$ cat config.mk
export PLATFORM = ihp-sg13g2
export DESIGN_NAME = eth_fcs_rx_strip_flat
export DESIGN_NICKNAME = d
export VERILOG_FILES = /design/src/rtl/eth_fcs_rx_strip_if.sv /design/src/rtl/eth_fcs_rx_strip.sv /design/src/flat_wrapper.sv
export SDC_FILE = /design/constraint.sdc
export NUM_CORES = 1
export LEC_CHECK = 0
export BUFFER_PORTS_ARGS = -buffer_cell sg13g2_buf_2
export CAP_MARGIN = 20
export CORE_UTILIZATION = 60
export DETAILED_ROUTE_END_ITERATION = 10
export PLACE_DENSITY = 0.83
export SYNTH_ARGS = -nofsm -noshare
export SYNTH_HDL_FRONTEND = slang
export SYNTH_SLANG_ARGS = --single-unit
$ cat constraint.sdc
create_clock -name clk -period 3.7 [get_ports clk]
set_clock_uncertainty 0.1 [all_clocks]
set_input_delay 0.185 -clock clk [delete_from_list [all_inputs] [get_ports clk]]
set_output_delay 0.185 -clock clk [all_outputs]
set_load 0.01 [all_outputs]
$ cat src/rtl/eth_fcs_rx_strip_if.sv
// Byte-wide AXI-Stream channel for the RX FCS stripper.
// ETH_FCS_RX_TUSER_EN adds a tuser bit driven by the master side.
interface eth_fcs_rx_strip_if;
    logic [7:0] tdata;
    logic       tvalid;
    logic       tready;
    logic       tlast;
`ifdef ETH_FCS_RX_TUSER_EN
    logic       tuser;
`endif

    modport master (
        input  tready,
        output tdata,
        output tvalid,
`ifdef ETH_FCS_RX_TUSER_EN
        output tuser,
`endif
        output tlast
    );

    modport slave (
        input  tdata,
        input  tvalid,
        input  tlast,
        output tready
    );
endinterface

$ cat src/rtl/eth_fcs_rx_strip.sv
// RX Ethernet FCS check and strip: CRC-32 over whole frame, 4-byte hold delay.
// Optional ETH_FCS_RX_TUSER_EN flags bad/oversize frames on the tlast beat.
module eth_fcs_rx_strip #(
    parameter logic [31:0] CRC_INIT    = 32'hFFFFFFFF,
    parameter logic [31:0] CRC_RESIDUE = 32'hDEBB20E3,
    parameter int          MAX_LEN     = 1522,
    parameter int          LEN_W       = 16
) (
    input  logic               clk,
    input  logic               rst,
    eth_fcs_rx_strip_if.slave  s_axis,
    eth_fcs_rx_strip_if.master m_axis,
    output logic               bad_fcs,
    output logic               runt,
    output logic [LEN_W-1:0]   frame_len
);

    localparam logic [LEN_W-1:0] LEN_SAT  = '1;
    localparam logic [LEN_W-1:0] LEN_ONE  = LEN_W'(1);
    localparam logic [LEN_W-1:0] RUNT_LEN = LEN_W'(4);
    localparam logic [LEN_W-1:0] OVER_LEN = LEN_W'(MAX_LEN);

    function automatic logic [31:0] crc_step(input logic [31:0] c,
                                             input logic [7:0]  d);
        logic [31:0] x;
        x = c ^ {24'h0, d};
        for (int i = 0; i < 8; i++) begin
            x = x[0] ? ((x >> 1) ^ 32'hEDB88320) : (x >> 1);
        end
        return x;
    endfunction

    logic [3:0][7:0]  hold_q, hold_d;
    logic [2:0]       fill_q, fill_d;
    logic [31:0]      crc_q, crc_d, crc_nxt;
    logic [LEN_W-1:0] len_q, len_d, len_nxt;
    logic [7:0]       tdata_q, tdata_d;
    logic             tvalid_q, tvalid_d;
    logic             tlast_q, tlast_d;
    logic             bad_q, bad_d;
    logic             runt_q, runt_d;
    logic [LEN_W-1:0] flen_q, flen_d;
`ifdef ETH_FCS_RX_TUSER_EN
    logic             tuser_q, tuser_d;
`endif

    logic accept;
    logic full;
    logic eof;
    logic fcs_err;
    logic is_runt;
    logic is_over;

    assign s_axis.tready = !tvalid_q || m_axis.tready;
    assign accept        = s_axis.tvalid && s_axis.tready;
    assign full          = (fill_q == 3'd4);
    assign eof           = accept && s_axis.tlast;

    assign crc_nxt = crc_step(crc_q, s_axis.tdata);
    assign len_nxt = (len_q == LEN_SAT) ? len_q : len_q + LEN_ONE;
    assign fcs_err = (crc_nxt != CRC_RESIDUE);
    assign is_runt = (len_nxt <= RUNT_LEN);
    assign is_over = (len_nxt > OVER_LEN);

    // Hold buffer: slot 0 is the oldest byte, new bytes enter at the top.
    always_comb begin
        hold_d = hold_q;
        fill_d = fill_q;
        crc_d  = crc_q;
        len_d  = len_q;
        if (accept) begin
            if (full) begin
                hold_d = {s_axis.tdata, hold_q[3], hold_q[2], hold_q[1]};
            end else begin
                hold_d[fill_q[1:0]] = s_axis.tdata;
                fill_d              = fill_q + 3'd1;
            end
            if (s_axis.tlast) begin
                fill_d = 3'd0;
                crc_d  = CRC_INIT;
                len_d  = '0;
            end else begin
                crc_d  = crc_nxt;
                len_d  = len_nxt;
            end
        end
    end

    always_comb begin
        tvalid_d = tvalid_q;
        tdata_d  = tdata_q;
        tlast_d  = tlast_q;
`ifdef ETH_FCS_RX_TUSER_EN
        tuser_d  = tuser_q;
`endif
        if (accept && full) begin
            tvalid_d = 1'b1;
            tdata_d  = hold_q[0];
            tlast_d  = s_axis.tlast;
`ifdef ETH_FCS_RX_TUSER_EN
            tuser_d  = s_axis.tlast && (fcs_err || is_over);
`endif
        end else if (m_axis.tready) begin
            tvalid_d = 1'b0;
        end
    end

    always_comb begin
        bad_d  = eof && (fcs_err || is_runt || is_over);
        runt_d = eof && is_runt;
        flen_d = eof ? len_nxt : flen_q;
    end

    always_ff @(posedge clk) begin
        if (rst) begin
            hold_q   <= '0;
            fill_q   <= 3'd0;
            crc_q    <= CRC_INIT;
            len_q    <= '0;
            tvalid_q <= 1'b0;
            tdata_q  <= 8'h00;
            tlast_q  <= 1'b0;
            bad_q    <= 1'b0;
            runt_q   <= 1'b0;
            flen_q   <= '0;
        end else begin
            hold_q   <= hold_d;
            fill_q   <= fill_d;
            crc_q    <= crc_d;
            len_q    <= len_d;
            tvalid_q <= tvalid_d;
            tdata_q  <= tdata_d;
            tlast_q  <= tlast_d;
            bad_q    <= bad_d;
            runt_q   <= runt_d;
            flen_q   <= flen_d;
        end
    end

`ifdef ETH_FCS_RX_TUSER_EN
    always_ff @(posedge clk) begin
        if (rst) begin
            tuser_q <= 1'b0;
        end else begin
            tuser_q <= tuser_d;
        end
    end

    assign m_axis.tuser = tuser_q;
`endif

    assign m_axis.tvalid = tvalid_q;
    assign m_axis.tdata  = tdata_q;
    assign m_axis.tlast  = tlast_q;
    assign bad_fcs       = bad_q;
    assign runt          = runt_q;
    assign frame_len     = flen_q;

endmodule

$ cat src/flat_wrapper.sv
// flat-port wrapper written by rule: the top's interface ports become plain ports
module eth_fcs_rx_strip_flat 
#(
    parameter logic [31:0] CRC_INIT    = 32'hFFFFFFFF,
    parameter logic [31:0] CRC_RESIDUE = 32'hDEBB20E3,
    parameter int          MAX_LEN     = 1522,
    parameter int          LEN_W       = 16
)
  (clk, rst, bad_fcs, runt, frame_len, s_axis_tdata, s_axis_tvalid, s_axis_tlast, s_axis_tready, m_axis_tready, m_axis_tdata, m_axis_tvalid, m_axis_tlast);
  eth_fcs_rx_strip_if s_axis_i ();
  eth_fcs_rx_strip_if m_axis_i ();
  input  logic clk;
  input  logic rst;
  output logic bad_fcs;
  output logic runt;
  output logic [LEN_W-1:0] frame_len;
  input wire logic [$bits(s_axis_i.tdata)-1:0] s_axis_tdata;
  input wire logic [$bits(s_axis_i.tvalid)-1:0] s_axis_tvalid;
  input wire logic [$bits(s_axis_i.tlast)-1:0] s_axis_tlast;
  output wire logic [$bits(s_axis_i.tready)-1:0] s_axis_tready;
  input wire logic [$bits(m_axis_i.tready)-1:0] m_axis_tready;
  output wire logic [$bits(m_axis_i.tdata)-1:0] m_axis_tdata;
  output wire logic [$bits(m_axis_i.tvalid)-1:0] m_axis_tvalid;
  output wire logic [$bits(m_axis_i.tlast)-1:0] m_axis_tlast;
  assign s_axis_i.tdata = s_axis_tdata;
  assign s_axis_i.tvalid = s_axis_tvalid;
  assign s_axis_i.tlast = s_axis_tlast;
  assign s_axis_tready = s_axis_i.tready;
  assign m_axis_i.tready = m_axis_tready;
  assign m_axis_tdata = m_axis_i.tdata;
  assign m_axis_tvalid = m_axis_i.tvalid;
  assign m_axis_tlast = m_axis_i.tlast;
  eth_fcs_rx_strip #(.CRC_INIT(CRC_INIT), .CRC_RESIDUE(CRC_RESIDUE), .MAX_LEN(MAX_LEN), .LEN_W(LEN_W)) u_core (.clk(clk), .rst(rst), .s_axis(s_axis_i), .m_axis(m_axis_i), .bad_fcs(bad_fcs), .runt(runt), .frame_len(frame_len));
endmodule
* Word level (Yosys, flattened, before mapping)
Cells that the tools add are included.
** Word-level totals
- Word-level logic and storage cells :: 63
- Flip-flop bits (word level) :: 111
- Input port bits :: 13
- Output and inout port bits :: 29
** Operators by class
- Equality and inequality tests :: 4
- Bitwise operators :: 9
- Reductions and logical operators :: 12
- Muxes and demuxes :: 19
- $lt $le $gt $ge :: 4
- Add/subtract/negate cells :: 2
** Operator list (count)
- $mux 32 :: 10
- $not 13->14 :: 8
- $bwmux 32 :: 1
- $mux 16 :: 2
- $ne 32x32->1 const B :: 1
- $xor 32x8->32 :: 1
- $add 16x1->16 const B :: 1
- $demux 8 s2 :: 1
- $eq 16x16->1 const B :: 1
- $gt 16x11->1 const B :: 1
- $le 16x3->1 const B :: 1
- $mux 8 :: 1
- $logic_and 1x1->1 :: 6
- $mux 3 :: 2
- $add 3x1->3 const B :: 1
- $eq 3x3->1 const B :: 1
- $logic_or 1x1->1 :: 3
- $lt 2x3->1 const B :: 1
- $ge 2x1->1 const B :: 1
- $mux 1 :: 2
- $ne 2x2->1 const B :: 1
- $reduce_and 2->1 :: 1
- $reduce_bool 2->1 :: 1
- $logic_not 1->1 :: 1

* Logic depth before layout (Yosys ltp)
Gate-level depths: netlist of the first run.
- Depth in word-level cells :: 21
- Mapped depth :: 10
- Gate-level depth less buffers :: 7

* Worst setup path after synthesis of the first run
Ideal clock, no wire load.
- Path kind :: register to register
- Start point :: reg u_core.crc_q[6]
- End point :: reg u_core.bad_q, in the netlist u_core.bad_fcs
- Stages on the path, launching flop included :: 8
- Clock period less this slack :: 1.833 ns
- Setup slack :: 1.867 ns
- Buffers on the path :: 0
- Setup time :: 0.128 ns
- Data arrival time :: 1.605 ns
- Required time :: 3.472 ns
- Cells stage by stage :: dfrbpq_1 xnor2_1 xnor2_1 xnor2_1 mux2_2 a221oi_1 and4_1 a21oi_1
** Between the ends
- Word-level cells in the longest chain between the ends :: 15
** RTL lines
- start, declared :: line eth_fcs_rx_strip.sv:35 : logic [31:0] crc_q, crc_d, crc_nxt;
- start signal, assigned :: line eth_fcs_rx_strip.sv:129 : crc_q <= crc_d;
- $xor 32x8->32 (*) :: line eth_fcs_rx_strip.sv:26 : x = c ^ {24'h0, d};
- $not 13->14 (no source line)
- $mux 32 (*) (7 in series) :: line eth_fcs_rx_strip.sv:28 : x = x[0] ? ((x >> 1) ^ 32'hEDB88320) : (x >> 1);
- $not 13->14 (no source line)
- $mux 32 (*) :: line eth_fcs_rx_strip.sv:28
- $ne 32x32->1 (*) :: line eth_fcs_rx_strip.sv:61 : assign fcs_err = (crc_nxt != CRC_RESIDUE);
- $logic_or 1x1->1 (*) (2 in series) :: line eth_fcs_rx_strip.sv:109 : bad_d = eof && (fcs_err || is_runt || is_over);
- $logic_and 1x1->1 (*) :: line eth_fcs_rx_strip.sv:109
- end signal, assigned :: line eth_fcs_rx_strip.sv:123 : bad_q <= 1'b0;
- end signal, assigned :: line eth_fcs_rx_strip.sv:134 : bad_q <= bad_d;
- end, declared :: line eth_fcs_rx_strip.sv:40 : logic bad_q, bad_d;
Mark *: on every way between the ends. The rest lies on a longest branch, timed or not.
A chain may end at the register's enable or synchronous reset.

* Worst setup path in the final report of the first run
- Start point :: reg u_core.crc_q[2]
- End point :: reg u_core.bad_q, in the netlist u_core.bad_fcs
** Between the ends
- Word-level cells in the longest chain between the ends :: 17
- Elaborated cells on any way between the ends :: 18
- Classes of those cells :: 1 x eq/ne; 8 x mux; 6 x bitwise; 3 x reduce/logical
** RTL lines (line)
- $xor 32x8->32 (*) :: eth_fcs_rx_strip.sv:26
- $mux 32 (*) (3 in series) :: eth_fcs_rx_strip.sv:28
- $not 13->14 (no source line)
- $mux 32 (*) (2 in series) :: eth_fcs_rx_strip.sv:28
- $not 13->14 (no source line) or $mux 32 (tied branches)
- $mux 32 (*) :: eth_fcs_rx_strip.sv:28
- $not 13->14 (no source line)
- $mux 32 (*) :: eth_fcs_rx_strip.sv:28
- $not 13->14 (no source line)
- $mux 32 (*) :: eth_fcs_rx_strip.sv:28
- $ne 32x32->1 (*) :: eth_fcs_rx_strip.sv:61
- $logic_or 1x1->1 (*) (2 in series) :: eth_fcs_rx_strip.sv:109
- $logic_and 1x1->1 (*) :: eth_fcs_rx_strip.sv:109
Marked as above.

==> results of run 1 <==
==> cell type report <==
cell class / count / area [sq um] / area share, %
clock buffer: 17 / 749 / 5.54
clock inverter: 1 / 5.44 / 0.0402
inverter: 6 / 32.7 / 0.241
multi-input combinational: 572 / 5670 / 41.9
sequential: 111 / 5440 / 40.2
tie: 111 / 806 / 5.95
timing repair buffer: 103 / 831 / 6.14
==> cells by family after synthesis <==
| logic type | after synthesis |
|---|---|
| flops | 111 |
| other cells | 1 |
| xor+xnor | 85 |
| mux | 15 |
| simple gates | 332 |
| compound gates | 140 |
| buf+inv | 74 |
==> per-layer routing <==
metal,vias up,wire length [microns],global-route usage (%)
Metal3,121,8680,13.9
Metal4,2,662,0.221
Metal1,2827,-,-
Metal2,2450,10800,23.4
Metal5,-,32,0
==> timing repair <==
| action | CTS | global route |
|---|---|---|
| hold buffers | 1 | 0 |
| endpoints found under the setup margin | 0 | 0 |
| endpoints found under the hold margin | 1 | 0 |
| resized for setup | 0 | 0 |
==> power by group through the flow <==
stage | Sequential (mW) | Clock, mW | Combinational, mW
final | 1.70 | 0.976 | 0.604
after global routing | 1.71 | 1.04 | 0.662
after CTS | 1.70 | 0.995 | 0.595
after detailed placement | 1.72 | 0 | 0.587
after global placement | 1.71 | 0 | 0.570
after floorplan | 1.71 | 0 | 0.492
==> stage by stage <==
step / area, sq um / setup slack (ns) / hold WS [ns]
after global placement: 12800 / 1.48 / 0.176
after global routing: 13500 / 1.17 / 0.0461
after CTS: 13500 / 1.42 / 0.0214
after detailed placement: 12800 / 1.40 / 0.178
final: 13500 / 1.41 / 0.0414
after floorplan: 12600 / 1.87 / 0.175
==> worst register-to-register path, delay by kind of cell (launching register included) <==
kind	cells	stage delay [ns]
AND/OR/NAND/NOR	1	0.21
AO/OA/AOI/OAI	2	0.25
flip-flops	1	0.19
XOR/XNOR	3	1.16
multiplexers	1	0.25
==> sequential cells by signal, indices dropped and copies added, names as in the netlist, 3 cells and up <==
signal               flops
u_core.crc_q            32
u_core.m_axis.tdata      8
u_core.fill_q            3
u_core.hold_q           32
u_core.len_q            16
u_core.frame_len        16
==> worst paths after layout <==
path | startpoint | end | slack, ns | depth (start not counted)
worst max register to register | u_core.crc_q[2]$_SDFFE_PP1P_ | u_core.bad_fcs$_SDFF_PP0_ | 1.41 | 7
worst min register to register | u_core.frame_len[10]$_SDFFE_PP0P_ | u_core.frame_len[10]$_SDFFE_PP0P_ | 0.18 | 2
worst min-delay path | m_axis_tready | u_core.m_axis.tvalid$_SDFFE_PP0P_ | 0.04 | 3
worst max-delay path | u_core.crc_q[2]$_SDFFE_PP1P_ | u_core.bad_fcs$_SDFF_PP0_ | 1.41 | 7
==> cells in the final DEF (no fill, tap or decap), types with 4 or more instances in the layout <==
master,synthesis,routed
a22oi_1,5,5
dfrbpq_1,111,111
a21oi_1,97,97
buf_16,0,16
buf_1,59,61
nor4_1,5,5
a21o_1,12,12
nor2_1,60,60
and3_1,4,4
xor2_1,17,17
o21ai_1,25,25
nand2b_1,14,14
tiehi,1,111
buf_2,1,41
or2_1,4,4
nand2_1,114,114
nand3b_1,13,13
mux2_1,12,12
inv_1,6,7
nor3_1,26,26
and2_1,12,12
xnor2_1,68,68
nand3_1,37,37
nor2b_1,24,24
nand4_1,11,11
==> run_results.csv, run 1 <==
group,metric,value,unit
outcome,status,"complete, but fails checks",
outcome,violations,"max-fanout violations",
timing,rsz0062_at_grt,"no",
timing,fin_crit,2.29,ns
floorplanning,core_area,19000,sq um
global_routing,antenna_found_initial,0,
worst_setup_path,cpPeakStageDelay,0.45,ns
drt,initialDrtViolationCount,250,
power,clkPwrFrac,29.7,%
timing,final.setup.tns,0,ns
min_path,hold_class,"in2reg",
drt,vias_per_cell,5.86,
layout,stdcell_count,921,
power,cellLeakagePower,418,nW
job,cap_violations,0,
worst_setup_path,crit_path_max_fanout,8,
floorplanning,die_area,30600,sq um
global_routing,grt_pass1_wl,33200,microns
worst_setup_path,slowest_stage,"xnor2_1",
worst_setup_path,start_kind,"register",
logic_synthesis,synthDistinctLibCells,32,
worst_setup_path,crit_arrival,2.35,ns
placement,place_inst,902,
drt,drc,0,
clock_network,cts_tree,"built",
clock_network,cts.clk_slew.worst_paths,0.03,ns
drt,wirelength,20200,microns
timing,hold_viol_final,0,
power,p_comb_share,18.4,%
timing,drv_fanout,1,
timing,setup_violations,0,
logic_synthesis,yosys_warnings,1,
logic_synthesis,synthTopCellsByCount,"nand2_1 (114), dfrbpq_1 (111), a21oi_1 (97), xnor2_1 (68), nor2_1 (60)",
timing,relSlewSlack,81.1,%
floorplanning,tap_cells,0,
worst_setup_path,cpLargestDelayFamily,"XOR/XNOR gates",
drt,drt_first_pass_iters,4,
drt,ant_nets,0,
logic_synthesis,synthXorXnorAreaFrac,10.5,%
power,seq_power_share,51.9,%
logic_synthesis,yosys.area_share.simple,24.1,%
clock_network,cts_buffers,17,
global_routing,grt_max_degree,17,
global_routing,grt_pass1_vias,5396,
placement,gp_congestion,0.498,
clock_network,clock_path_buffers,2,
floorplanning,die_y,175,microns
worst_setup_path,endpoint_kind,"register",
worst_setup_path,crit_top_cell,"xnor2_1",
logic_synthesis,synth_compound_area_share,11.3,%
timing,tightest_slew,0.474,ns
floorplanning,rows,36,
power,p_switching,699,uW
logic_synthesis,synth_area,11800,sq um
timing,fmax,0.437,GHz
power,ir_worst_vdd,4750,uV
layout,drive_gt1_share,6.73,%
power,total_power,3.28,mW
layout,fillers,879,
worst_setup_path,cp_data_required_time,3.76,ns
logic_synthesis,synth_top_cell_by_area,"dfrbpq_1",
clock_network,cts_setup_buffers,0,
floorplanning,initial_core_util,61.9,%
logic_synthesis,synth_most_common_cell,"nand2_1",
worst_setup_path,cp.buffers_inverters,0,
drt,wl_per_cell,21.9,microns
layout,utilization,71.2,%
floorplanning,ios,42,
global_routing,grtUsageTotal,9.10,%
logic_synthesis,ys_ff_latch,111,
logic_synthesis,synth_area_leaders,"dfrbpq_1 (46%), xnor2_1 (8.4%), a21oi_1 (7.5%), nand2_1 (7.0%), nor2_1 (3.7%)",
floorplanning,dieWidth,175,microns
logic_synthesis,syn_inst,758,
timing,fin_crit_sh,61.8,%
layout,antennaDiodeCount,0,
worst_setup_path,crit_chain,"xnor2_1 > xnor2_1 > xnor2_1 > mux2_2 > a221oi_1 > and4_1 > a21oi_1",
power,p_int,2.58,mW
logic_synthesis,synth_comb_area_leader,"simple AND/OR/NAND/NOR gates",
placement,dp_hpwl,15500,microns
logic_synthesis,ys.flop_type,"dfrbpq_1",
logic_synthesis,synth_top_area_share,46.3,%
clock_network,htree_levels,4,
clock_network,cts.sink_count,111,
logic_synthesis,ys_seq_area_share,46.3,%
placement,port_buffers,41,
clock_network,clk_latency,0.30,ns
logic_synthesis,muxShareOfSynthArea,2.36,%
worst_setup_path,critPathKind,"reg2reg",
power,powerDensity,243,nW/um^2
layout,area_growth,15.1,%
clock_network,cts_root_buf,"buf_8",
logic_synthesis,syn_avg_cell_area,15.5,sq um
timing,slew_violations,0,
power,switching_share,21.3,%
layout,layout.nets,935,
global_routing,gr-total-overflow,0,
drt,vias,5400,
Power figures use the tool's default switching activity.
==> run 2: changes to the inputs <==
==> constraint.sdc (replaced) <==
create_clock -name clk -period 2.2 [get_ports clk]
set_clock_uncertainty 0.1 [all_clocks]
set_input_delay 0.11 -clock clk [delete_from_list [all_inputs] [get_ports clk]]
set_output_delay 0.11 -clock clk [all_outputs]
set_load 0.01 [all_outputs]
==> run_results.csv, run 2 (synthesized netlist as in run 1, its figures left out) <==
group,metric,value,unit
outcome,status,"complete, but fails checks",
outcome,violations,"negative hold slack, max-fanout violations",
placement,port_buffers,41,
drt,vias_per_cell,6.00,
placement,gp_congestion,0.493,
layout,layout.nets,951,
min_path,min_from,"s_axis_tdata[7]",
clock_network,htree_levels,4,
timing,layout_setup_ws,0.252,ns
floorplanning,tap_cells,0,
global_routing,grt_pass1_wl,35900,microns
timing,relSlewSlack,83.5,%
floorplanning,die_y,175,microns
worst_setup_path,cpLargestDelayFamily,"XOR/XNOR gates",
drt,route.metal3.wl,8970,microns
layout,layout_commonest_cell,"nand2_1",
min_path,hold_class,"in2reg",
placement,pre_cts_ws,0.338,ns
job,cap_violations,0,
worst_setup_path,start_kind,"register",
clock_network,cts_buffers,17,
drt,wirelength,22000,microns
drt,initialDrtViolationCount,344,
layout,layout_common_cells,"nand2_1 (114), dfrbpq_1 (111), tiehi (111)",
timing,fin_crit,1.95,ns
timing,final.setup.tns,0,ns
worst_setup_path,slowest_stage,"xnor2_1",
clock_network,cts.sink_count,111,
drt,drt_first_pass_iters,4,
worst_setup_path,crit_arrival,2.02,ns
global_routing,grtUsageTotal,9.93,%
layout,drive_gt1_share,6.72,%
global_routing,grt_pass1_vias,5505,
floorplanning,ios,42,
clock_network,cts_setup_buffers,0,
clock_network,cts.clk_slew.worst_paths,0.03,ns
floorplanning,rows,36,
worst_setup_path,r2r-start,"u_core.crc_q[0]$_SDFFE_PP1P_",
clock_network,cts_root_buf,"buf_8",
timing,whs,-0.000426,ns
timing,tightest_slew,0.414,ns
timing,hold_viol_final,1,
min_path,min_delay_path_depth,5,
clock_network,cts_tree,"built",
floorplanning,initial_core_util,61.9,%
layout,top_regs,"u_core.crc_q: 32 flops, u_core.hold_q: 32 flops",
layout,fillers,853,
timing,rsz0062_at_grt,"no",
global_routing,gr-total-overflow,0,
drt,wl_metal4,1180,microns
worst_setup_path,worst-path-stages,8,
drt,drc,0,
clock_network,clock_path_buffers,2,
worst_setup_path,crit_start,"u_core.crc_q[0]$_SDFFE_PP1P_",
global_routing,antenna_found_initial,0,
floorplanning,dieWidth,175,microns
worst_setup_path,critPathKind,"reg2reg",
worst_setup_path,cp_data_required_time,2.27,ns
worst_setup_path,cp.buffers_inverters,1,
power,powerDensity,405,nW/um^2
timing,fin_crit_sh,88.5,%
timing,setup_violations,0,
layout,area_growth,16.7,%
placement,dp_hpwl,17000,microns
worst_setup_path,worst-r2r-cell-count,8,
drt,ant_nets,0,
worst_setup_path,crit_top_cell,"xnor2_1",
timing,slew_violations,0,
worst_setup_path,cpPeakStageDelay,0.32,ns
drt,wl_per_cell,23.5,microns
worst_setup_path,crit_path_max_fanout,8,
power,cellLeakagePower,416,nW
drt,vias,5620,
layout,antennaDiodeCount,0,
floorplanning,core_area,19000,sq um
clock_network,clk_latency,0.30,ns
timing,fmax,0.513,GHz
timing,drv_fanout,1,
worst_setup_path,endpoint_kind,"register",
drt,wl_metal2,11800,microns
global_routing,grt_max_degree,17,
power,ir_worst_vdd,11100,uV
floorplanning,die_area,30600,sq um
worst_setup_path,crit_chain,"xnor2_1 > buf_1 > xnor2_1 > xnor2_1 > nand2b_1 > mux2_1 > nor4_1 > a21oi_1",
==> run 2: cell types whose count changed in the layout (fill, tap and decap cells not counted) <==
cell,previous run,this run
buf_2,41,42
dlygate4sd3_1,1,8
buf_1,61,69
==> run 2: worst min-delay path: stages <==
cell and delay (ns):
buf_2 0.08, nand2_1 0.04, a21oi_1 0.06, a21oi_1 0.05
nor2_1 0.03
==> run 2: timing repair <==
action                                 in CTS  in global routing
gates resized for setup                     0                  0
hold buffers                                8                  0
endpoints found under the hold margin       8                  0
==> run 2: layer usage <==
metal	vias up	global-route usage (%)	share of wire, %
Metal4	2	0.428	5.4
Metal1	2864	-	-
Metal2	2536	26.8	54
Metal3	218	14.1	41
Metal5	-	0	0.23
==> run 2: worst paths after layout <==
| path | slack, ns | to |
|---|---|---|
| min | -0.0004 | u_core.hold_q[15]$_SDFFE_PP0P_ |
| max reg2reg | 0.25 | u_core.bad_fcs$_SDFF_PP0_ |
| max | 0.25 | u_core.bad_fcs$_SDFF_PP0_ |
| min reg2reg | 0.18 | u_core.frame_len[14]$_SDFFE_PP0P_ |
==> run 2: metrics by stage <==
step                      power, mW  util, %  cell area (sq um)  instances
after global routing           5.76     72.2              13700        937
after detailed placement       3.90     67.5              12800        911
after floorplan                3.70        -              12600        868
final                          5.56     72.2              13700        937
after CTS                      5.57     72.2              13700        937
after global placement         3.87     67.5              12800        911
==> run 2: area by class of cell <==
cell class / count / area (sq um) / share of cell area, %
Multi-Input combinational cell: 572 / 5670 / 41.4
Clock inverter: 1 / 5.44 / 0.0397
Sequential cell: 111 / 5440 / 39.6
Inverter: 6 / 32.7 / 0.238
Clock buffer: 17 / 749 / 5.46
Timing Repair Buffer: 119 / 1010 / 7.38
Tie cell: 111 / 806 / 5.87
==> run 2: power by group <==
part,switching [mW],internal [mW],total (mW)
Combinational,0.587,0.459,1.05
Clock,0.558,1.09,1.65
Sequential,0.0539,2.81,2.86
Total,1.20,4.36,5.56
